The PDK used here is IHP SG13G2 with a modified .lib file: the timing, capacitance and power values were changed, while the .lef, .gds and wire RC files are unchanged. All results below are for the modified .lib, and differ from what the original PDK gives.

[src/rtl/bus_arbiter_if.sv]
// Memory request bus shared by the instruction, data and merged ports.
// master drives the request; slave returns read data and completion.
interface bus_arbiter_if;
  logic        valid;
  logic        instr;
  logic [31:0] addr;
  logic [31:0] wdata;
  logic [3:0]  wstrb;
  logic [31:0] rdata;
  logic        ready;

  modport master (
    output valid, instr, addr, wdata, wstrb,
    input  rdata, ready
  );

  modport slave (
    input  valid, instr, addr, wdata, wstrb,
    output rdata, ready
  );
endinterface

[src/rtl/bus_arbiter.sv]
// Two-port to one-port memory arbiter, one transaction in flight.
// Ties go round-robin (RR=1) or to the data port (RR=0).
module bus_arbiter #(
  parameter int RR = 1
) (
  input  logic           clk,
  input  logic           rst,
  bus_arbiter_if.slave   imemory,
  bus_arbiter_if.slave   dmemory,
  bus_arbiter_if.master  memory
);

  typedef enum logic [1:0] {
    IDLE  = 2'd0,
    IBUSY = 2'd1,
    DBUSY = 2'd2
  } state_t;

  state_t      state_q, state_d;
  logic        last_d_q;
  logic        gnt_i, gnt_d;
  logic        instr_q;
  logic [31:0] addr_q;
  logic [31:0] wdata_q;
  logic [3:0]  wstrb_q;

  // Pick the winner among the currently requesting ports.
  always_comb begin
    gnt_i = 1'b0;
    gnt_d = 1'b0;
    if (imemory.valid && dmemory.valid) begin
      if (RR != 0 && last_d_q)
        gnt_i = 1'b1;
      else
        gnt_d = 1'b1;
    end else begin
      gnt_i = imemory.valid;
      gnt_d = dmemory.valid;
    end
  end

  // Next state: grant from IDLE, retire on memory completion.
  always_comb begin
    state_d = state_q;
    unique case (state_q)
      IDLE: begin
        if (gnt_i)
          state_d = IBUSY;
        else if (gnt_d)
          state_d = DBUSY;
      end
      IBUSY,
      DBUSY: begin
        if (memory.ready)
          state_d = IDLE;
      end
      default: state_d = IDLE;
    endcase
  end

  // State, last grant and the captured request fields.
  always_ff @(posedge clk or negedge rst) begin
    if (!rst) begin
      state_q  <= IDLE;
      last_d_q <= 1'b1;
      instr_q  <= 1'b0;
      addr_q   <= '0;
      wdata_q  <= '0;
      wstrb_q  <= '0;
    end else begin
      state_q <= state_d;
      if (state_q == IDLE && gnt_i) begin
        last_d_q <= 1'b0;
        instr_q  <= imemory.instr;
        addr_q   <= imemory.addr;
        wdata_q  <= imemory.wdata;
        wstrb_q  <= imemory.wstrb;
      end else if (state_q == IDLE && gnt_d) begin
        last_d_q <= 1'b1;
        instr_q  <= dmemory.instr;
        addr_q   <= dmemory.addr;
        wdata_q  <= dmemory.wdata;
        wstrb_q  <= dmemory.wstrb;
      end
    end
  end

  // Merged request comes straight from registers.
  always_comb begin
    memory.valid = (state_q != IDLE);
    memory.instr = instr_q;
    memory.addr  = addr_q;
    memory.wdata = wdata_q;
    memory.wstrb = wstrb_q;
  end

  // Read data is broadcast; completion routed to the owner only.
  always_comb begin
    imemory.rdata = memory.rdata;
    dmemory.rdata = memory.rdata;
    imemory.ready = memory.ready && (state_q == IBUSY);
    dmemory.ready = memory.ready && (state_q == DBUSY);
  end

endmodule

[src/flat_wrapper.sv]
// flat-port wrapper written by rule: the top's interface ports become plain ports
module bus_arbiter_flat 
#(
  parameter int RR = 1
)
  (clk, rst, imemory_valid, imemory_instr, imemory_addr, imemory_wdata, imemory_wstrb, imemory_rdata, imemory_ready, dmemory_valid, dmemory_instr, dmemory_addr, dmemory_wdata, dmemory_wstrb, dmemory_rdata, dmemory_ready, memory_valid, memory_instr, memory_addr, memory_wdata, memory_wstrb, memory_rdata, memory_ready);
  bus_arbiter_if imemory_i ();
  bus_arbiter_if dmemory_i ();
  bus_arbiter_if memory_i ();
  input  logic clk;
  input  logic rst;
  input wire logic [$bits(imemory_i.valid)-1:0] imemory_valid;
  input wire logic [$bits(imemory_i.instr)-1:0] imemory_instr;
  input wire logic [$bits(imemory_i.addr)-1:0] imemory_addr;
  input wire logic [$bits(imemory_i.wdata)-1:0] imemory_wdata;
  input wire logic [$bits(imemory_i.wstrb)-1:0] imemory_wstrb;
  output wire logic [$bits(imemory_i.rdata)-1:0] imemory_rdata;
  output wire logic [$bits(imemory_i.ready)-1:0] imemory_ready;
  input wire logic [$bits(dmemory_i.valid)-1:0] dmemory_valid;
  input wire logic [$bits(dmemory_i.instr)-1:0] dmemory_instr;
  input wire logic [$bits(dmemory_i.addr)-1:0] dmemory_addr;
  input wire logic [$bits(dmemory_i.wdata)-1:0] dmemory_wdata;
  input wire logic [$bits(dmemory_i.wstrb)-1:0] dmemory_wstrb;
  output wire logic [$bits(dmemory_i.rdata)-1:0] dmemory_rdata;
  output wire logic [$bits(dmemory_i.ready)-1:0] dmemory_ready;
  output wire logic [$bits(memory_i.valid)-1:0] memory_valid;
  output wire logic [$bits(memory_i.instr)-1:0] memory_instr;
  output wire logic [$bits(memory_i.addr)-1:0] memory_addr;
  output wire logic [$bits(memory_i.wdata)-1:0] memory_wdata;
  output wire logic [$bits(memory_i.wstrb)-1:0] memory_wstrb;
  input wire logic [$bits(memory_i.rdata)-1:0] memory_rdata;
  input wire logic [$bits(memory_i.ready)-1:0] memory_ready;
  assign imemory_i.valid = imemory_valid;
  assign imemory_i.instr = imemory_instr;
  assign imemory_i.addr = imemory_addr;
  assign imemory_i.wdata = imemory_wdata;
  assign imemory_i.wstrb = imemory_wstrb;
  assign imemory_rdata = imemory_i.rdata;
  assign imemory_ready = imemory_i.ready;
  assign dmemory_i.valid = dmemory_valid;
  assign dmemory_i.instr = dmemory_instr;
  assign dmemory_i.addr = dmemory_addr;
  assign dmemory_i.wdata = dmemory_wdata;
  assign dmemory_i.wstrb = dmemory_wstrb;
  assign dmemory_rdata = dmemory_i.rdata;
  assign dmemory_ready = dmemory_i.ready;
  assign memory_valid = memory_i.valid;
  assign memory_instr = memory_i.instr;
  assign memory_addr = memory_i.addr;
  assign memory_wdata = memory_i.wdata;
  assign memory_wstrb = memory_i.wstrb;
  assign memory_i.rdata = memory_rdata;
  assign memory_i.ready = memory_ready;
  bus_arbiter #(.RR(RR)) u_core (.clk(clk), .rst(rst), .imemory(imemory_i), .dmemory(dmemory_i), .memory(memory_i));
endmodule
[config.mk]
export PLATFORM = ihp-sg13g2
export DESIGN_NAME = bus_arbiter_flat
export DESIGN_NICKNAME = d
export VERILOG_FILES = /design/src/rtl/bus_arbiter_if.sv /design/src/rtl/bus_arbiter.sv /design/src/flat_wrapper.sv
export SDC_FILE = /design/constraint.sdc
export NUM_CORES = 1
export LEC_CHECK = 0
export ABC_CLOCK_PERIOD_IN_PS = 2400
export BUFFER_PORTS_ARGS = -buffer_cell sg13g2_buf_2
export CAP_MARGIN = 0
export CORE_MARGIN = 25
export CORE_UTILIZATION = 46
export CTS_CLUSTER_SIZE = 5
export DETAILED_ROUTE_END_ITERATION = 6
export LIB_FILES = /design/modified/sg13g2_stdcell_typ_1p20V_25C.lib
export PLACE_DENSITY = 0.95
export SYNTH_ARGS = -nofsm -noshare
export SYNTH_HDL_FRONTEND = slang
export SYNTH_SLANG_ARGS = --single-unit
[constraint.sdc]
create_clock -name clk -period 2.4 [get_ports clk]
set_input_delay 0.12 -clock clk [delete_from_list [all_inputs] [get_ports clk]]
set_output_delay 0.12 -clock clk [all_outputs]
set_load 0.02 [all_outputs]
[ihp-sg13g2_excerpts/config.mk]
# From ihp-sg13g2/config.mk (excerpt)
# The design's config.mk overrides what is set with ?=.
export DONT_USE_CELLS += \
sg13g2_lgcp_1 \
sg13g2_sighold \
sg13g2_slgcp_1 \
sg13g2_dfrbp_2
export CORE_MARGIN ?= 17.5
export PLACE_DENSITY ?= 0.65
export MIN_ROUTING_LAYER    ?= Metal2
export MAX_ROUTING_LAYER    ?= Metal5
[ihp-sg13g2_excerpts/tech.lef]
# From ihp-sg13g2/lef/sg13g2_tech.lef (excerpt)
LAYER Metal1
  TYPE ROUTING ;
  DIRECTION HORIZONTAL ;
  PITCH 0.42 ;
  WIDTH 0.16 ;
END Metal1
LAYER Metal2
  TYPE ROUTING ;
  DIRECTION VERTICAL ;
  PITCH 0.48 ;
  WIDTH 0.20 ;
END Metal2
LAYER Metal3
  TYPE ROUTING ;
  DIRECTION HORIZONTAL ;
  PITCH 0.42 ;
  WIDTH 0.20 ;
END Metal3
LAYER Metal4
  TYPE ROUTING ;
  DIRECTION VERTICAL ;
  PITCH 0.48 ;
  WIDTH 0.20 ;
END Metal4
LAYER Metal5
  TYPE ROUTING ;
  DIRECTION HORIZONTAL ;
  PITCH 0.42 ;
  WIDTH 0.20 ;
END Metal5
# From ihp-sg13g2/lef/sg13g2_stdcell.lef (excerpt)
SITE CoreSite
  CLASS CORE ;
  SIZE 0.48 BY 3.78 ;
END CoreSite
[ihp-sg13g2_excerpts/setRC.tcl]
# From ihp-sg13g2/setRC.tcl (excerpt)
# kohm/um and pF/um, for estimates until the routed wires are extracted.
set_layer_rc -layer Metal2 -resistance 2.53519E-03 -capacitance 1.69121E-04
set_layer_rc -layer Metal3 -resistance 1.54329E-03 -capacitance 1.82832E-04
set_layer_rc -layer Metal4 -resistance 6.31424E-04 -capacitance 1.66454E-04
set_layer_rc -layer Metal5 -resistance 6.84051E-04 -capacitance 8.57431E-05
set_wire_rc -signal -resistance 2.07259E-03 -capacitance 1.73072E-04
set_wire_rc -clock -resistance 2.48603E-03 -capacitance 1.44812E-04
[ihp-sg13g2_excerpts/modified/cells.lib]
/* modified .lib: these are not the original PDK's values */
/* Excerpt of the modified library that the flow read. Cells: for some kinds of gate, the type with
   the most total area after synthesis of run 1. Some cells of the worst setup path after synthesis
   of run 1 are included. Delay tables are given for some arcs of that path, cut to the rows and
   columns near its slews and loads. Where several tables fit an arc's edges, the slowest sets its
   delay; tables that set no delay on this path are left out. Further tables are examples, with
   their first few index points only. Everything else is left out. */
/* /design/modified/sg13g2_stdcell_typ_1p20V_25C.lib (modified) */
library (sg13g2_stdcell_typ_1p20V_25C) {
  delay_model : table_lookup;
  capacitive_load_unit (1,pf);
  leakage_power_unit : "1pW";
  time_unit : "1ns";
  voltage_unit : "1V";
  input_threshold_pct_fall : 50;
  input_threshold_pct_rise : 50;
  nom_voltage : 1.2;
  output_threshold_pct_fall : 50;
  output_threshold_pct_rise : 50;
  slew_lower_threshold_pct_fall : 20;
  slew_lower_threshold_pct_rise : 20;
  slew_upper_threshold_pct_fall : 80;
  slew_upper_threshold_pct_rise : 80;
  power_lut_template (POWER_7x7ds1) {
    variable_1 : input_transition_time;
    variable_2 : total_output_net_capacitance;
  }
  lu_table_template (TIMING_DELAY_7x7ds1) {
    variable_1 : input_net_transition;
    variable_2 : total_output_net_capacitance;
  }
  power_lut_template (passive_POWER_7x1ds1) {
    variable_1 : input_transition_time;
  }
  cell (sg13g2_a21oi_1) {
    area : 9.072;
    cell_leakage_power : 68.6862;
    pin (Y) {
      direction : "output";
      function : "!((A1*A2)+B1)";
      internal_power () {
        related_pin : "B1";
        rise_power (POWER_7x7ds1) {
          index_1 ("0.0186, 0.0966");
          index_2 ("0.001, 0.0234, 0.039");
          values ( \
            "0.00200635, 0.00240666, 0.00236973", \
            "0.00195317, 0.00218401, 0.00222698" \
          );
        }
      }
    }
    pin (A1) {
      direction : "input";
      capacitance : 0.00217002;
    }
    pin (A2) {
      direction : "input";
      capacitance : 0.00219563;
    }
    pin (B1) {
      direction : "input";
      capacitance : 0.00207237;
    }
  }
  cell (sg13g2_a21oi_2) {
    area : 14.5152;
    pin (Y) {
      direction : "output";
      function : "!((A1*A2)+B1)";
      timing () {
        related_pin : "B1";
        timing_sense : negative_unate;
        timing_type : combinational;
        when : "(A1 * !A2)";
        cell_fall (TIMING_DELAY_7x7ds1) {
          index_1 ("0.0186, 0.0966");
          index_2 ("0.001, 0.0468");
          values ( \
            "0.0218443, 0.0805617", \
            "0.043014, 0.130787" \
          );
        }
      }
    }
    pin (A1) {
      direction : "input";
      capacitance : 0.00418539;
    }
    pin (A2) {
      direction : "input";
      capacitance : 0.0043778;
    }
    pin (B1) {
      direction : "input";
      capacitance : 0.00406088;
    }
  }
  cell (sg13g2_and3_1) {
    area : 12.7008;
    cell_leakage_power : 101.197;
    pin (X) {
      direction : "output";
      function : "(A*B*C)";
      timing () {
        related_pin : "B";
        timing_sense : positive_unate;
        timing_type : combinational;
        cell_rise (TIMING_DELAY_7x7ds1) {
          index_1 ("0.0186, 0.0966");
          index_2 ("0.001, 0.0234, 0.039");
          values ( \
            "0.116944, 0.205995, 0.258039", \
            "0.153142, 0.243043, 0.295131" \
          );
        }
      }
    }
    pin (A) {
      direction : "input";
      capacitance : 0.00251036;
    }
    pin (B) {
      direction : "input";
      capacitance : 0.00248927;
    }
    pin (C) {
      direction : "input";
      capacitance : 0.00249726;
    }
  }
  cell (sg13g2_buf_1) {
    area : 7.2576;
    cell_leakage_power : 60.6744;
    pin (X) {
      direction : "output";
      function : "A";
      internal_power () {
        related_pin : "A";
        rise_power (POWER_7x7ds1) {
          index_1 ("0.0186, 0.0966, 0.174");
          index_2 ("0.001, 0.0234, 0.039");
          values ( \
            "0.00708588, 0.00759428, 0.00758122", \
            "0.00674938, 0.0071661, 0.00726133", \
            "0.00679649, 0.00710219, 0.00711288" \
          );
        }
      }
    }
    pin (A) {
      direction : "input";
      capacitance : 0.00151647;
    }
  }
  cell (sg13g2_buf_16) {
    area : 45.36;
    pin (X) {
      direction : "output";
      function : "A";
      timing () {
        related_pin : "A";
        timing_sense : positive_unate;
        timing_type : combinational;
        cell_rise (TIMING_DELAY_7x7ds1) {
          index_1 ("0.0186, 0.0966");
          index_2 ("0.001, 0.3744, 0.624");
          values ( \
            "0.0559696, 0.129942, 0.174003", \
            "0.09361, 0.168776, 0.212744" \
          );
        }
      }
    }
    pin (A) {
      direction : "input";
      capacitance : 0.0114234;
    }
  }
  cell (sg13g2_buf_8) {
    area : 23.5872;
    pin (X) {
      direction : "output";
      function : "A";
      timing () {
        related_pin : "A";
        timing_sense : positive_unate;
        timing_type : combinational;
        cell_rise (TIMING_DELAY_7x7ds1) {
          index_1 ("0.0186, 0.0966, 0.174");
          index_2 ("0.001, 0.1872");
          values ( \
            "0.0558704, 0.128711", \
            "0.0936785, 0.167695", \
            "0.118276, 0.194256" \
          );
        }
      }
    }
    pin (A) {
      direction : "input";
      capacitance : 0.00573907;
    }
  }
  cell (sg13g2_dfrbpq_1) {
    area : 48.9888;
    cell_leakage_power : 357.361;
    pin (Q) {
      direction : "output";
      function : "IQ";
      timing () {
        related_pin : "CLK";
        timing_sense : non_unate;
        timing_type : rising_edge;
        cell_fall (TIMING_DELAY_7x7ds1) {
          index_1 ("0.0186, 0.0966");
          index_2 ("0.001, 0.0234");
          values ( \
            "0.143485, 0.19448", \
            "0.178461, 0.229573" \
          );
        }
      }
    }
    pin (CLK) {
      direction : "input";
      capacitance : 0.00271429;
      internal_power () {
        rise_power (passive_POWER_7x1ds1) {
          index_1 ("0.0186, 0.0966");
          values ( \
            "0.00872697, 0.0084218" \
          );
        }
      }
    }
    pin (D) {
      direction : "input";
      capacitance : 0.00139123;
    }
    pin (RESET_B) {
      direction : "input";
      capacitance : 0.00498493;
    }
    ff (IQ,IQN) {
      clear : "RESET_B'";
      clocked_on : "CLK";
      next_state : "D";
    }
  }
  cell (sg13g2_inv_1) {
    area : 5.4432;
    cell_leakage_power : 32.1316;
    pin (Y) {
      direction : "output";
      function : "!(A)";
      timing () {
        related_pin : "A";
        timing_sense : negative_unate;
        timing_type : combinational;
        cell_rise (TIMING_DELAY_7x7ds1) {
          index_1 ("0.0186, 0.0966");
          index_2 ("0.001, 0.0234");
          values ( \
            "0.0261172, 0.107819", \
            "0.0505884, 0.161771" \
          );
        }
      }
    }
    pin (A) {
      direction : "input";
      capacitance : 0.00232263;
    }
  }
  cell (sg13g2_nand2_1) {
    area : 7.2576;
    cell_leakage_power : 67.4338;
    pin (Y) {
      direction : "output";
      function : "!(A*B)";
      timing () {
        related_pin : "A";
        timing_sense : negative_unate;
        timing_type : combinational;
        cell_rise (TIMING_DELAY_7x7ds1) {
          index_1 ("0.0186, 0.0966, 0.174");
          index_2 ("0.001, 0.0234");
          values ( \
            "0.01772, 0.067751", \
            "0.0340904, 0.10102", \
            "0.0422599, 0.12738" \
          );
        }
      }
    }
    pin (A) {
      direction : "input";
      capacitance : 0.00216445;
    }
    pin (B) {
      direction : "input";
      capacitance : 0.00223359;
    }
  }
  cell (sg13g2_nor2_1) {
    area : 7.2576;
    cell_leakage_power : 52.2418;
    pin (Y) {
      direction : "output";
      function : "!(A+B)";
    }
    pin (A) {
      direction : "input";
      capacitance : 0.00249336;
    }
    pin (B) {
      direction : "input";
      capacitance : 0.00239363;
    }
  }
  cell (sg13g2_nor2_2) {
    area : 10.8864;
    pin (Y) {
      direction : "output";
      function : "!(A+B)";
      timing () {
        related_pin : "A";
        timing_sense : negative_unate;
        timing_type : combinational;
        cell_rise (TIMING_DELAY_7x7ds1) {
          index_1 ("0.0186, 0.0966");
          index_2 ("0.001, 0.0234");
          values ( \
            "0.0417583, 0.112575", \
            "0.0664918, 0.145112" \
          );
        }
      }
    }
    pin (A) {
      direction : "input";
      capacitance : 0.00475872;
    }
    pin (B) {
      direction : "input";
      capacitance : 0.00459554;
    }
  }
  cell (sg13g2_o21ai_1) {
    area : 9.072;
    cell_leakage_power : 78.5168;
    pin (Y) {
      direction : "output";
      function : "!((A1+A2)*B1)";
      timing () {
        related_pin : "A2";
        timing_sense : negative_unate;
        timing_type : combinational;
        cell_rise (TIMING_DELAY_7x7ds1) {
          index_1 ("0.0186, 0.0966");
          index_2 ("0.001, 0.0234");
          values ( \
            "0.0514657, 0.1904", \
            "0.0773497, 0.221753" \
          );
        }
      }
    }
    pin (A1) {
      direction : "input";
      capacitance : 0.0030344;
    }
    pin (A2) {
      direction : "input";
      capacitance : 0.00300654;
    }
    pin (B1) {
      direction : "input";
      capacitance : 0.00288867;
    }
  }
}
# results with the modified .lib
## Yosys cells after proc, flatten, opt, wreduce, memory -nomap -nowiden

Cells that the tools add are included.

| word-level totals | value |
|---|---|
| register bits after elaboration | 72 |
| input port bits | 175 |
| word-level logic and storage cells | 38 |

| cells by class | value |
|---|---|
| equal/unequal tests | 4 |
| mux-type cells | 18 |
| reduce and logical (&&, ||, !) cells | 10 |

Operator list:

| kind | number |
|---|---|
| $mux W32 | 4 |
| $mux W1 | 8 |
| $mux W4 | 2 |
| $mux W2 | 3 |
| $logic_and A1 B1 Y1 | 5 |
| $pmux W2 S2 | 1 |
| $reduce_bool A2 Y1 | 2 |
| $ne A3 B1 Y1 const B | 1 |
| $eq A2 B1 Y1 const B | 1 |
| $eq A2 B2 Y1 const B | 1 |
| $logic_not A2 Y1 | 1 |
| $ne A2 B2 Y1 const B | 1 |
| $reduce_and A2 Y1 | 1 |
| $reduce_or A2 Y1 | 1 |

## Depth between registers and ports, before layout

Gate-level depths: netlist of run 1.

| logic depth | value |
|---|---|
| word-level depth | 5 |
| gate-level depth with buffers | 7 |
| mapped depth without buffers | 4 |

## Worst setup path before layout of run 1

OpenSTA, ideal clock, no wires.

| timing path | value |
|---|---|
| kind | register -> register |
| start point | register u_core.state_q[0] |
| end point | register u_core.addr_q[22] (netlist: u_core.memory.addr[22]) |
| arrival | 0.701 ns |
| path slack | 1.583 ns |
| stages on the path, launching flop included | 8 |
| buffers on the path | 3 |
| clock period less this slack | 0.817 ns |
| cell sequence | dfrbpq_1 -> nor2_2 -> and3_1 -> buf_8 -> buf_16 -> buf_16 -> a21oi_2 -> o21ai_1 |

| on the way | value |
|---|---|
| cells in the longest elaborated chain, start to end | 3 |

Ends and longest elaborated chain:

| what | RTL line | text |
|---|---|---|
| start, declared | bus_arbiter.sv:19 | `state_t state_q, state_d;` |
| start signal, assigned | bus_arbiter.sv:71 | `state_q <= state_d;` |
| $logic_not A2 Y1 * | bus_arbiter.sv:72, bus_arbiter.sv:78 |  |
| $logic_and A1 B1 Y1 (on tied branches) | bus_arbiter.sv:72, bus_arbiter.sv:78 |  |
| $mux W32 / $reduce_bool A2 Y1 (equally long branches) | -- |  |
| end signal, assigned | bus_arbiter.sv:75 | `addr_q <= imemory.addr;` |
| end signal, assigned | bus_arbiter.sv:81 | `addr_q <= dmemory.addr;` |
| end, declared | bus_arbiter.sv:23 | `logic [31:0] addr_q;` |

Mark *: on every way between the ends. The rest lies on a longest branch, timed or not.
A chain may end at the register's enable or synchronous reset.

## Worst setup path after layout of run 1

| timing path | value |
|---|---|
| start point | register u_core.state_q[0] |
| end point | register u_core.addr_q[29] (netlist: u_core.memory.addr[29]) |

Same word-level chain as after synthesis.

## Cells and area after synthesis of run 1, for the excerpt's cell types

Instances and area:

| cell type | number | total area (um2) |
|---|---|---|
| dfrbpq_1 | 72 | 3527.2 |
| a21oi_1 | 62 | 562.5 |
| buf_1 | 75 | 544.3 |
| nand2_1 | 70 | 508.0 |
| o21ai_1 | 47 | 426.4 |
| nor2_1 | 48 | 348.4 |
| buf_8 | 8 | 188.7 |
| inv_1 | 25 | 136.1 |
| a21oi_2 | 8 | 116.1 |
| buf_16 | 2 | 90.7 |
| and3_1 | 2 | 25.4 |
| nor2_2 | 1 | 10.9 |
| other types (9) | 42 | 458.2 |
| all cells | 462 | 6942.9 |

## Worst setup path after synthesis of run 1, arc by arc

OpenSTA, ideal clock, no wires.

| start of the path | value |
|---|---|
| kind | register -> register |
| launch clock arrival | 0.0000 ns |

Arcs:

| cell type | timing arc | edges | input slew (ns) | load (pF) | cell delay (ns) | arrival at the output (ns) |
|---|---|---|---|---|---|---|
| dfrbpq_1 | CLK to Q | rise to fall | 0.0000 | 0.0090 | 0.1533 | 0.1533 |
| nor2_2 | A to Y | fall to rise | 0.0347 | 0.0144 | 0.0900 | 0.2433 |
| and3_1 | B to X | rise to rise | 0.0832 | 0.0058 | 0.1663 | 0.4096 |
| buf_8 | A to X | rise to rise | 0.0514 | 0.0170 | 0.0781 | 0.4877 |
| buf_16 | A to X | rise to rise | 0.0236 | 0.0307 | 0.0643 | 0.5520 |
| buf_16 | A to X | rise to rise | 0.0219 | 0.0374 | 0.0648 | 0.6167 |
| a21oi_2 | B1 to Y | rise to fall | 0.0234 | 0.0028 | 0.0256 | 0.6423 |
| o21ai_1 | A2 to Y | fall to rise | 0.0330 | 0.0014 | 0.0586 | 0.7009 |

| end of the path | value |
|---|---|
| arrival | 0.7009 ns |
| required time | 2.2843 ns |
| path slack | 1.5834 ns |

# results with the modified .lib
==> run metrics, run 1 <==
routed wire length per instance 30.8 µm; Net Switching 1.72 mW; status complete, but fails checks; Reg power frac 39.9%; WP data arrival 1.55 ns; violated checks fanout limit; Post-Syn Area 0.00694 mm²; Starting Density 46.9%; Synth top area share 50.8%; total internal power 3.59 mW; Metal2 wire length 10.6 mm; Worst Skew 0.00226 ns; TritonCTS clock tree built; Cell Rows 32; post-synthesis register bit count 72; Slew Viols, Final 0; largest area contributor in the netlist dfrbpq_1; FMAX 722 MHz; Die ar. 0.0299 mm²; Skew-Pair Late Insertion Delay 0.28 ns; Area after DPL 0.00833 mm²; max-cap viol count 0; antenna-violating nets left 0; layout cell share with drive strength beyond 1 36.8%; Setup CP Type reg -> reg; crit start category flop; CTS Root Cell buf_4; Clock Sinks 72; area grow syn2layout 31.5%; count of cell types in the netlist 21; CTS resizes 0; most common cell after layout, fill and taps aside buf_2; Syn. warnings 1; post-DP HPWL 17.3 mm; actual slew at the worst max-slew pin 0.246 ns; # diodes 0; DRT iter0 DRCs 256; Hold/Removal Path Class in -> reg; global-route wire length before repair 30.4 mm; Routed Wire Length 20.8 mm; cells after synthesis 462; Power per Cell Area 582 mW/mm²; Setup violations, final 0; pin count of the biggest net entering global routing 17; antenna violations before repair 0; clock power share 20.0%; crit share post-route 57.7%; post-CTS setup buffers 0; GRT Total Usage 9.08%; Comb pwr share 40.2%; P_leak 289 nW; Avg Synthesized Cell Area 15.0 µm²; total CTS buffers 17; drc violations 0; n_taps 0; Layout Utilization 61.7%; max-fanout violation count 1; number of H-tree levels 4; routed wl Metal3 9.25 mm; Avg Vias per Cell 5.90; unrepaired setup endpoints after global routing false; Min Hold Slack 0.0159 ns; fin area 0.00913 mm²; min Tclk post-route 1.38 ns; Buffers on Ports 214; most frequent cells in the layout 214 x buf_2, 72 x dfrbpq_1, 70 x nand2_1; Worst setup EP type flop; vias in the first global route 3999; Nets 846; Critical Path RT 2.56 ns; Die Width 173 µm; total gr overflow 0; Slew HR 90.2%; ranking of synthesized cells by area dfrbpq_1 51%, a21oi_1 8.1%, buf_1 7.8%; core area 0.0148 mm²; io pins 311; Max IR drop VDD 8010 µV; Metal4 WL post-DR 975 µm; Final Wtd Congestion 0.592; Total Power 5.31 mW; TNS Setup 0 ns; Die Y 173 µm; Critical Path Fanout Max 8; clk buf depth 2; vias 3992; Final Hold Viols 0; sw frac 32.3%; sequential fraction of the synthesis area 50.8%; DRT Pass-1 Iters 4; Synth Net Count 637; Clock Pin Slew Worst Setup and Hold Paths 0.03 ns
-- cells in the mapped netlist (all sizes together) --
library cell,instances
and2,2
nand2,70
a22oi,22
nor2b,3
nand2b,2
nor2,49
buf,95
nand3,1
o21ai,47
inv,25
and3,2
a21o,2
dfrbpq,72
a21oi,70
-- routing by layer --
metal,up-vias,track usage [%],part of all wire [%]
Metal1,1938,-,-
Metal2,1885,22.5,51
Metal3,169,14.1,44
Metal4,0,0.718,4.7
Metal5,-,0,0
-- path summary, 6_finish.rpt --
kind	slack [ns]	end	start	cells after the start
max in group asynchronous	1.67	u_core.memory.addr[17]$_DFFE_PN0P_	rst	4
worst min-delay path	0.02	u_core.memory.wdata[4]$_DFFE_PN0P_	dmemory_wdata[4]	3
min in group asynchronous	0.07	u_core.memory.wdata[26]$_DFFE_PN0P_	rst	1
worst max register to register	1.02	u_core.memory.addr[29]$_DFFE_PN0P_	u_core.state_q[0]$_DFFE_PN0P_	7
worst min register to register	0.25	u_core.memory.addr[9]$_DFFE_PN0P_	u_core.memory.addr[9]$_DFFE_PN0P_	2
worst max-delay path	1.02	u_core.memory.addr[29]$_DFFE_PN0P_	u_core.state_q[0]$_DFFE_PN0P_	7
-- critical path: stages, from the launching register on --
cell      delay [ns]
dfrbpq_1        0.17
nor2_2          0.12
nor2b_2         0.19
buf_1           0.19
buf_1           0.18
buf_1           0.21
a21oi_2         0.11
o21ai_1         0.09
-- flip-flops by register name, summed over array words and instances, names as in the netlist --
name	flops
u_core.state_q	2
u_core.memory.wdata	32
u_core.memory.wstrb	4
u_core.memory.addr	32
u_core.last_d_q	1
u_core.memory.instr	1
-- final cells by class --
| class | instances | area, µm² |
|---|---|---|
| fill | 754 | 5680 |
| sequential | 72 | 3530 |
| timing repair buffer | 285 | 2620 |
| multi-input combinational | 270 | 2340 |
| clock buffer | 25 | 508 |
| inverter | 25 | 136 |
-- per-stage QoR --
stage               std cells  setup WS, ns
finish                    677          1.02
global route              677         0.861
CTS                       675          1.04
detailed placement        634          1.06
global placement          634          1.15
floorplan                 462          1.58
-- what timing repair did --
action | in CTS | in global routing
endpoints found under the hold margin | 16 | 2
hold buffers | 16 | 2
setup endpoints to repair | 0 | 0
-- power groups by stage --
stage | clock network, mW | registers, mW | logic, mW
global route | 1.13 | 2.17 | 2.34
floorplan | 0 | 2.41 | 1.04
finish | 1.06 | 2.12 | 2.13
detailed placement | 0 | 2.13 | 2.08
global placement | 0 | 2.10 | 2.00
CTS | 1.08 | 2.12 | 2.12
-- cells by family (layout without fill, tap and decap cells) --
family | after synthesis | count (layout) | share of synthesized area [%]
AND/OR/NAND/NOR | 129 | 129 | 14.0
AO/OA/AOI/OAI | 141 | 141 | 19.7
flip-flops | 72 | 72 | 50.8
buffers and inverters | 120 | 335 | 15.5
Note: power is estimated with default switching activity, not from simulation.
==> inputs of run 2 (changes only) <==
--- a/config.mk
+++ b/config.mk
@@ -5,15 +5,16 @@
 export SDC_FILE = /design/constraint.sdc
 export NUM_CORES = 1
 export LEC_CHECK = 0
-export ABC_CLOCK_PERIOD_IN_PS = 2400
+export ABC_AREA = 1
+export ABC_CLOCK_PERIOD_IN_PS = 1150
 export BUFFER_PORTS_ARGS = -buffer_cell sg13g2_buf_2
 export CAP_MARGIN = 0
 export CORE_MARGIN = 25
-export CORE_UTILIZATION = 46
+export CORE_UTILIZATION = 41
 export CTS_CLUSTER_SIZE = 5
 export DETAILED_ROUTE_END_ITERATION = 6
 export LIB_FILES = /design/modified/sg13g2_stdcell_typ_1p20V_25C.lib
-export PLACE_DENSITY = 0.95
+export PLACE_DENSITY = 0.87
 export SYNTH_ARGS = -nofsm -noshare
 export SYNTH_HDL_FRONTEND = slang
 export SYNTH_SLANG_ARGS = --single-unit
==> constraint.sdc (replaced) <==
create_clock -name clk -period 1.15 [get_ports clk]
set_input_delay 0.0575 -clock clk [delete_from_list [all_inputs] [get_ports clk]]
set_output_delay 0.0575 -clock clk [all_outputs]
set_load 0.02 [all_outputs]
# results with the modified .lib
==> run 2 against run 1 <==
  * The run still ends with fanout limit unresolved
  * Design area is 18% higher
  * Critical endpoint is now u_core.memory.wdata[20]$_DFFE_PN0P_
  * Via count is 11% higher
  * Total power is 150% higher
  * Global-route usage is 0.63 points lower
  * Highest routed layer is now Metal5
  * Maximum frequency is 41% higher
  * Critical path type unchanged
  * Cell count is 24% higher
==> run metrics, run 2 <==
status complete, but fails checks; violated checks fanout limit; crit share post-route 85.6%; xor and xnor area share after synthesis 0%; post-synthesis register bit count 72; actual slew at the worst max-slew pin 0.221 ns; routing usage on Metal2 19.8%; Buffers on Ports 214; most common cell in the netlist nand2_1; total CTS buffers 17; Critical Path Fanout Max 8; cells after synthesis 609; Cell Rows 36; core area 0.0189 mm²; total gr overflow 0; CTS Root Cell buf_8; ranking of synthesized cells by area dfrbpq_1 44%, nand2_1 22%, buf_1 6.9%; GRT Total Usage 8.44%; most common cell after layout, fill and taps aside nand2_1; Final Wtd Congestion 0.606; DRT Pass-1 Iters 5; drc violations 0; clk buf depth 2; TritonCTS clock tree built; unrepaired setup endpoints after global routing false; Post-Syn Area 0.00798 mm²; Die Width 189 µm; final worst setup slack 0.166 ns; routed wire length per instance 27.4 µm; # diodes 0; io pins 311; Metal3 Use GR 14.1%; FMAX 1020 MHz; largest area contributor in the netlist dfrbpq_1; Die Y 189 µm; Worst Skew 0.00132 ns; Syn. warnings 1; post-DP HPWL 19.0 mm; Nets 1010; Critical Path RT 1.28 ns; Fillers 1053; Synth Net Count 784; Die ar. 0.0359 mm²; count of cell types in the netlist 17; Worst Hold Depth 4; min Tclk post-route 0.984 ns; Final Hold Viols 0; post-synthesis compound-gate area fraction 2.73%; max-fanout violation count 1; Slew Viols, Final 0; Skew-Pair Late Insertion Delay 0.24 ns; Clock Pin Slew Worst Setup and Hold Paths 0.02 ns; max-cap viol count 0; Max IR drop VDD 19000 µV; crit start category flop; n_taps 0; Synth top area share 44.2%; sequential fraction of the synthesis area 44.2%; number of H-tree levels 4; Metal4 usage 0.493%; Post-synth top cells 238 x nand2_1, 76 x buf_1, 72 x dfrbpq_1, 49 x nand2b_1, 48 x nand3_1; vias in the first global route 4539; Setup CP Type reg -> reg; Routed Wire Length 23.0 mm; Power per Cell Area 1230 mW/mm²; P_leak 406 nW; antenna violations before repair 0; GRT busiest layer Metal2; pin count of the biggest net entering global routing 17; DRT iter0 DRCs 240; Avg Synthesized Cell Area 13.1 µm²; largest family of logic cells by synthesized area simple AND/OR/NAND/NOR gates; Worst setup EP type flop; layout cell share with drive strength beyond 1 33.1%; Hold/Removal Path Class in -> reg; Avg Vias per Cell 5.28; WP data arrival 1.11 ns; TNS Setup 0 ns; vias 4439; post-synthesis mux area share 0%; Setup violations, final 0; Layout Utilization 57.0%; pre-CTS setup slack 0.0628 ns; top_reg_cell synth dfrbpq_1; area grow syn2layout 34.8%; Slew HR 91.2%; Simple-Gate Fraction of Synth Area 39.7%; Worst Reg2Reg Path Length in Cells 7; most frequent cells in the layout 238 x nand2_1, 228 x buf_2, 72 x dfrbpq_1; global-route wire length before repair 33.5 mm; antenna-violating nets left 0; Clock Sinks 72; Starting Density 42.3%
[run 2: worst max-delay path, cell delays in order, from the launching register on]
cell,delay (ns)
dfrbpq_1,0.18
nor2_2,0.09
buf_1,0.11
buf_1,0.18
buf_1,0.16
nand3b_1,0.08
nand2_1,0.04
nand2_1,0.04
[run 2: path summary, 6_finish.rpt]
check,slack [ns],to,from
hold reg to reg,0.24,u_core.memory.instr$_DFFE_PN0P_,u_core.memory.instr$_DFFE_PN0P_
min in group asynchronous,0.03,u_core.memory.wdata[24]$_DFFE_PN0P_,rst
setup / recovery,0.17,u_core.memory.wdata[20]$_DFFE_PN0P_,u_core.state_q[0]$_DFFE_PN0P_
setup reg to reg,0.17,u_core.memory.wdata[20]$_DFFE_PN0P_,u_core.state_q[0]$_DFFE_PN0P_
hold / removal,0.01,u_core.memory.addr[22]$_DFFE_PN0P_,dmemory_addr[22]
max in group asynchronous,0.72,u_core.memory.wdata[13]$_DFFE_PN0P_,rst
[run 2: area by class of cell]
class                   instances  area [µm²]  area share (%)
clock buffers                  25         865            8.05
flip-flops and latches         72        3530            32.8
multi-input cells             407        3380            31.4
inverters                      27         152            1.42
repair buffers                310        2830            26.3
[run 2: what timing repair did]
action	CTS	global route
endpoints found under the setup margin	1	11
setup buffers	0	5
hold endpoints to repair	13	3
pin swaps	0	2
resized for setup	1	1
hold buffers	15	3
[run 2: metrics by stage]
step,instances,area (µm²),hold slack [ns],total power [mW]
floorplan,609,7980,0.130,7.69
global placement,793,9550,0.115,9.46
detailed placement,793,9550,0.115,9.60
CTS,833,10700,0.000186,13.3
global route,841,10800,0.00157,14.1
finish,841,10800,0.0142,13.3
[run 2: per-layer routing]
| layer | part of all wire [%] | wire [µm] |
|---|---|---|
| Metal2 | 50 | 11500 |
| Metal3 | 46 | 10600 |
| Metal4 | 3.8 | 872 |
| Metal5 | 0.074 | 17 |
[run 2: logic make-up after synthesis]
logic type             after synthesis
DFF                                 72
and+or+nand+nor                    383
buffers and inverters              130
AOI/OAI and AO/OA                   24
[run 2: power by group]
group | switching (mW) | internal [mW]
combinational | 2.86 | 2.35
sequential | 0.339 | 4.10
clock | 0.745 | 2.86
==> inputs of run 3 (changes only) <==
--- a/config.mk
+++ b/config.mk
@@ -9,7 +9,7 @@
 export ABC_CLOCK_PERIOD_IN_PS = 1150
 export BUFFER_PORTS_ARGS = -buffer_cell sg13g2_buf_2
 export CAP_MARGIN = 0
-export CORE_MARGIN = 25
+export CORE_MARGIN = 24
 export CORE_UTILIZATION = 41
 export CTS_CLUSTER_SIZE = 5
 export DETAILED_ROUTE_END_ITERATION = 6
# results with the modified .lib
==> run 3 against run 2 <==
  * The run still ends with fanout limit unresolved
  * Largest cell class unchanged
  * Clock skew is 0.0022 ns higher
  * Count of clock-buffer cells in the layout stayed put
  * First-iteration DRC count is 22% lower
  * Clock power hardly changed
==> run metrics, run 3 (synthesis results as in run 2) <==
Die Y 187 µm; most frequent cells in the layout 238 x nand2_1, 225 x buf_2, 72 x dfrbpq_1; Nets 1006; min Tclk post-route 1.02 ns; Clock Sinks 72; Total Power 13.2 mW; TritonCTS clock tree built; antenna-violating nets left 0; routed wl Metal3 10.4 mm; TNS Setup 0 ns; FMAX 981 MHz; Power per Cell Area 1240 mW/mm²; Cell Rows 36; vias in the first global route 4612; core area 0.0189 mm²; Worst Skew 0.00355 ns; Setup violations, final 0; actual slew at the worst max-slew pin 0.232 ns; Clock Pin Slew Worst Setup and Hold Paths 0.02 ns; global-route wire length before repair 33.2 mm; P_leak 410 nW; Metal2 wire length 11.5 mm; Hold/Removal Path Class in -> reg; Die ar. 0.0351 mm²; Metal4 WL post-DR 746 µm; routed wire length per instance 27.1 µm; status complete, but fails checks; post-DP HPWL 18.7 mm; Critical Path RT 1.09 ns; Final Hold Viols 0; Starting Density 42.1%; Die Width 187 µm; drc violations 0; Worst Reg2Reg Path Length in Cells 7; Min Hold Slack 0.0139 ns; Max IR drop VDD 26000 µV; CTS Root Cell buf_8; max-cap viol count 0; total CTS buffers 17; Worst Hold Depth 4; most common cell after layout, fill and taps aside nand2_1; DRT iter0 DRCs 188; Area after DPL 0.00958 mm²; violated checks fanout limit; Slew HR 90.8%; antenna violations before repair 0; Buffers on Ports 214; Routed Wire Length 22.7 mm; GRT Total Usage 8.40%; total gr overflow 0; unrepaired setup endpoints after global routing false; post-CTS setup buffers 0; crit share post-route 88.7%; layout cell share with drive strength beyond 1 32.9%; n_taps 0; max-fanout violation count 1; WP data arrival 0.96 ns; pin count of the biggest net entering global routing 17; Critical Path Fanout Max 8; # diodes 0; vias 4398; Skew-Pair Late Insertion Delay 0.24 ns; Avg Vias per Cell 5.25; Slew Viols, Final 0; number of H-tree levels 4; Worst setup EP type primary output; area grow syn2layout 34.1%; crit start category flop; Fillers 1074; Final Wtd Congestion 0.609; DRT Pass-1 Iters 4; Setup CP Type reg -> out; clk buf depth 2; fin area 0.0107 mm²; io pins 311
[run 3: worst paths after layout]
path	end	slack, ns	startpoint
worst max register to register	u_core.memory.instr$_DFFE_PN0P_	0.17	u_core.state_q[0]$_DFFE_PN0P_
min in group asynchronous	u_core.memory.addr[26]$_DFFE_PN0P_	0.04	rst
max in group asynchronous	u_core.state_q[1]$_DFFE_PN0P_	0.70	rst
worst max-delay path	memory_valid	0.13	u_core.state_q[0]$_DFFE_PN0P_
worst min register to register	u_core.memory.addr[25]$_DFFE_PN0P_	0.25	u_core.memory.addr[25]$_DFFE_PN0P_
worst min-delay path	u_core.memory.addr[28]$_DFFE_PN0P_	0.01	dmemory_addr[28]
[run 3: what timing repair did]
item / 4_1_cts / 5_1_grt
hold endpoints to repair: 12 / 1
gates resized for setup: 0 / 2
setup endpoints to repair: 0 / 1
hold buffers: 14 / 1
[run 3: where the power goes]
part | internal, mW | switching, mW
combinational | 2.32 | 2.83
clock | 2.86 | 0.748
sequential | 4.10 | 0.343
[run 3: worst max-delay path, cell delays in order, from the launching register on]
cell,delay [ns]
dfrbpq_1,0.18
nor2_2,0.13
buf_2,0.15
buf_2,0.12
inv_1,0.04
buf_2,0.10
[run 3: per-stage QoR]
step | setup WS [ns] | utilization (%) | std cells
6_report | 0.130 | 56.4 | 837
4_1_cts | 0.0189 | 56.3 | 836
3_5_place_dp | 0.160 | 50.6 | 797
2_1_floorplan | 0.393 | - | 609
5_1_grt | 0.0369 | 56.4 | 837
3_3_place_gp | 0.192 | 50.6 | 797
[run 3: routing by layer]
layer | share of wire (%) | global-route usage [%]
Metal4 | 3.3 | 0.497
Metal3 | 46 | 13.9
Metal5 | 0.071 | 0
Metal2 | 51 | 19.8
[run 3: cell type report]
cell class | count | area (µm²) | share of cell area (%)
Clock buffer | 25 | 865 | 8.09
Inverter | 27 | 152 | 1.43
Sequential cell | 72 | 3530 | 33.0
Timing Repair Buffer | 306 | 2770 | 25.9
Multi-Input combinational cell | 407 | 3380 | 31.6
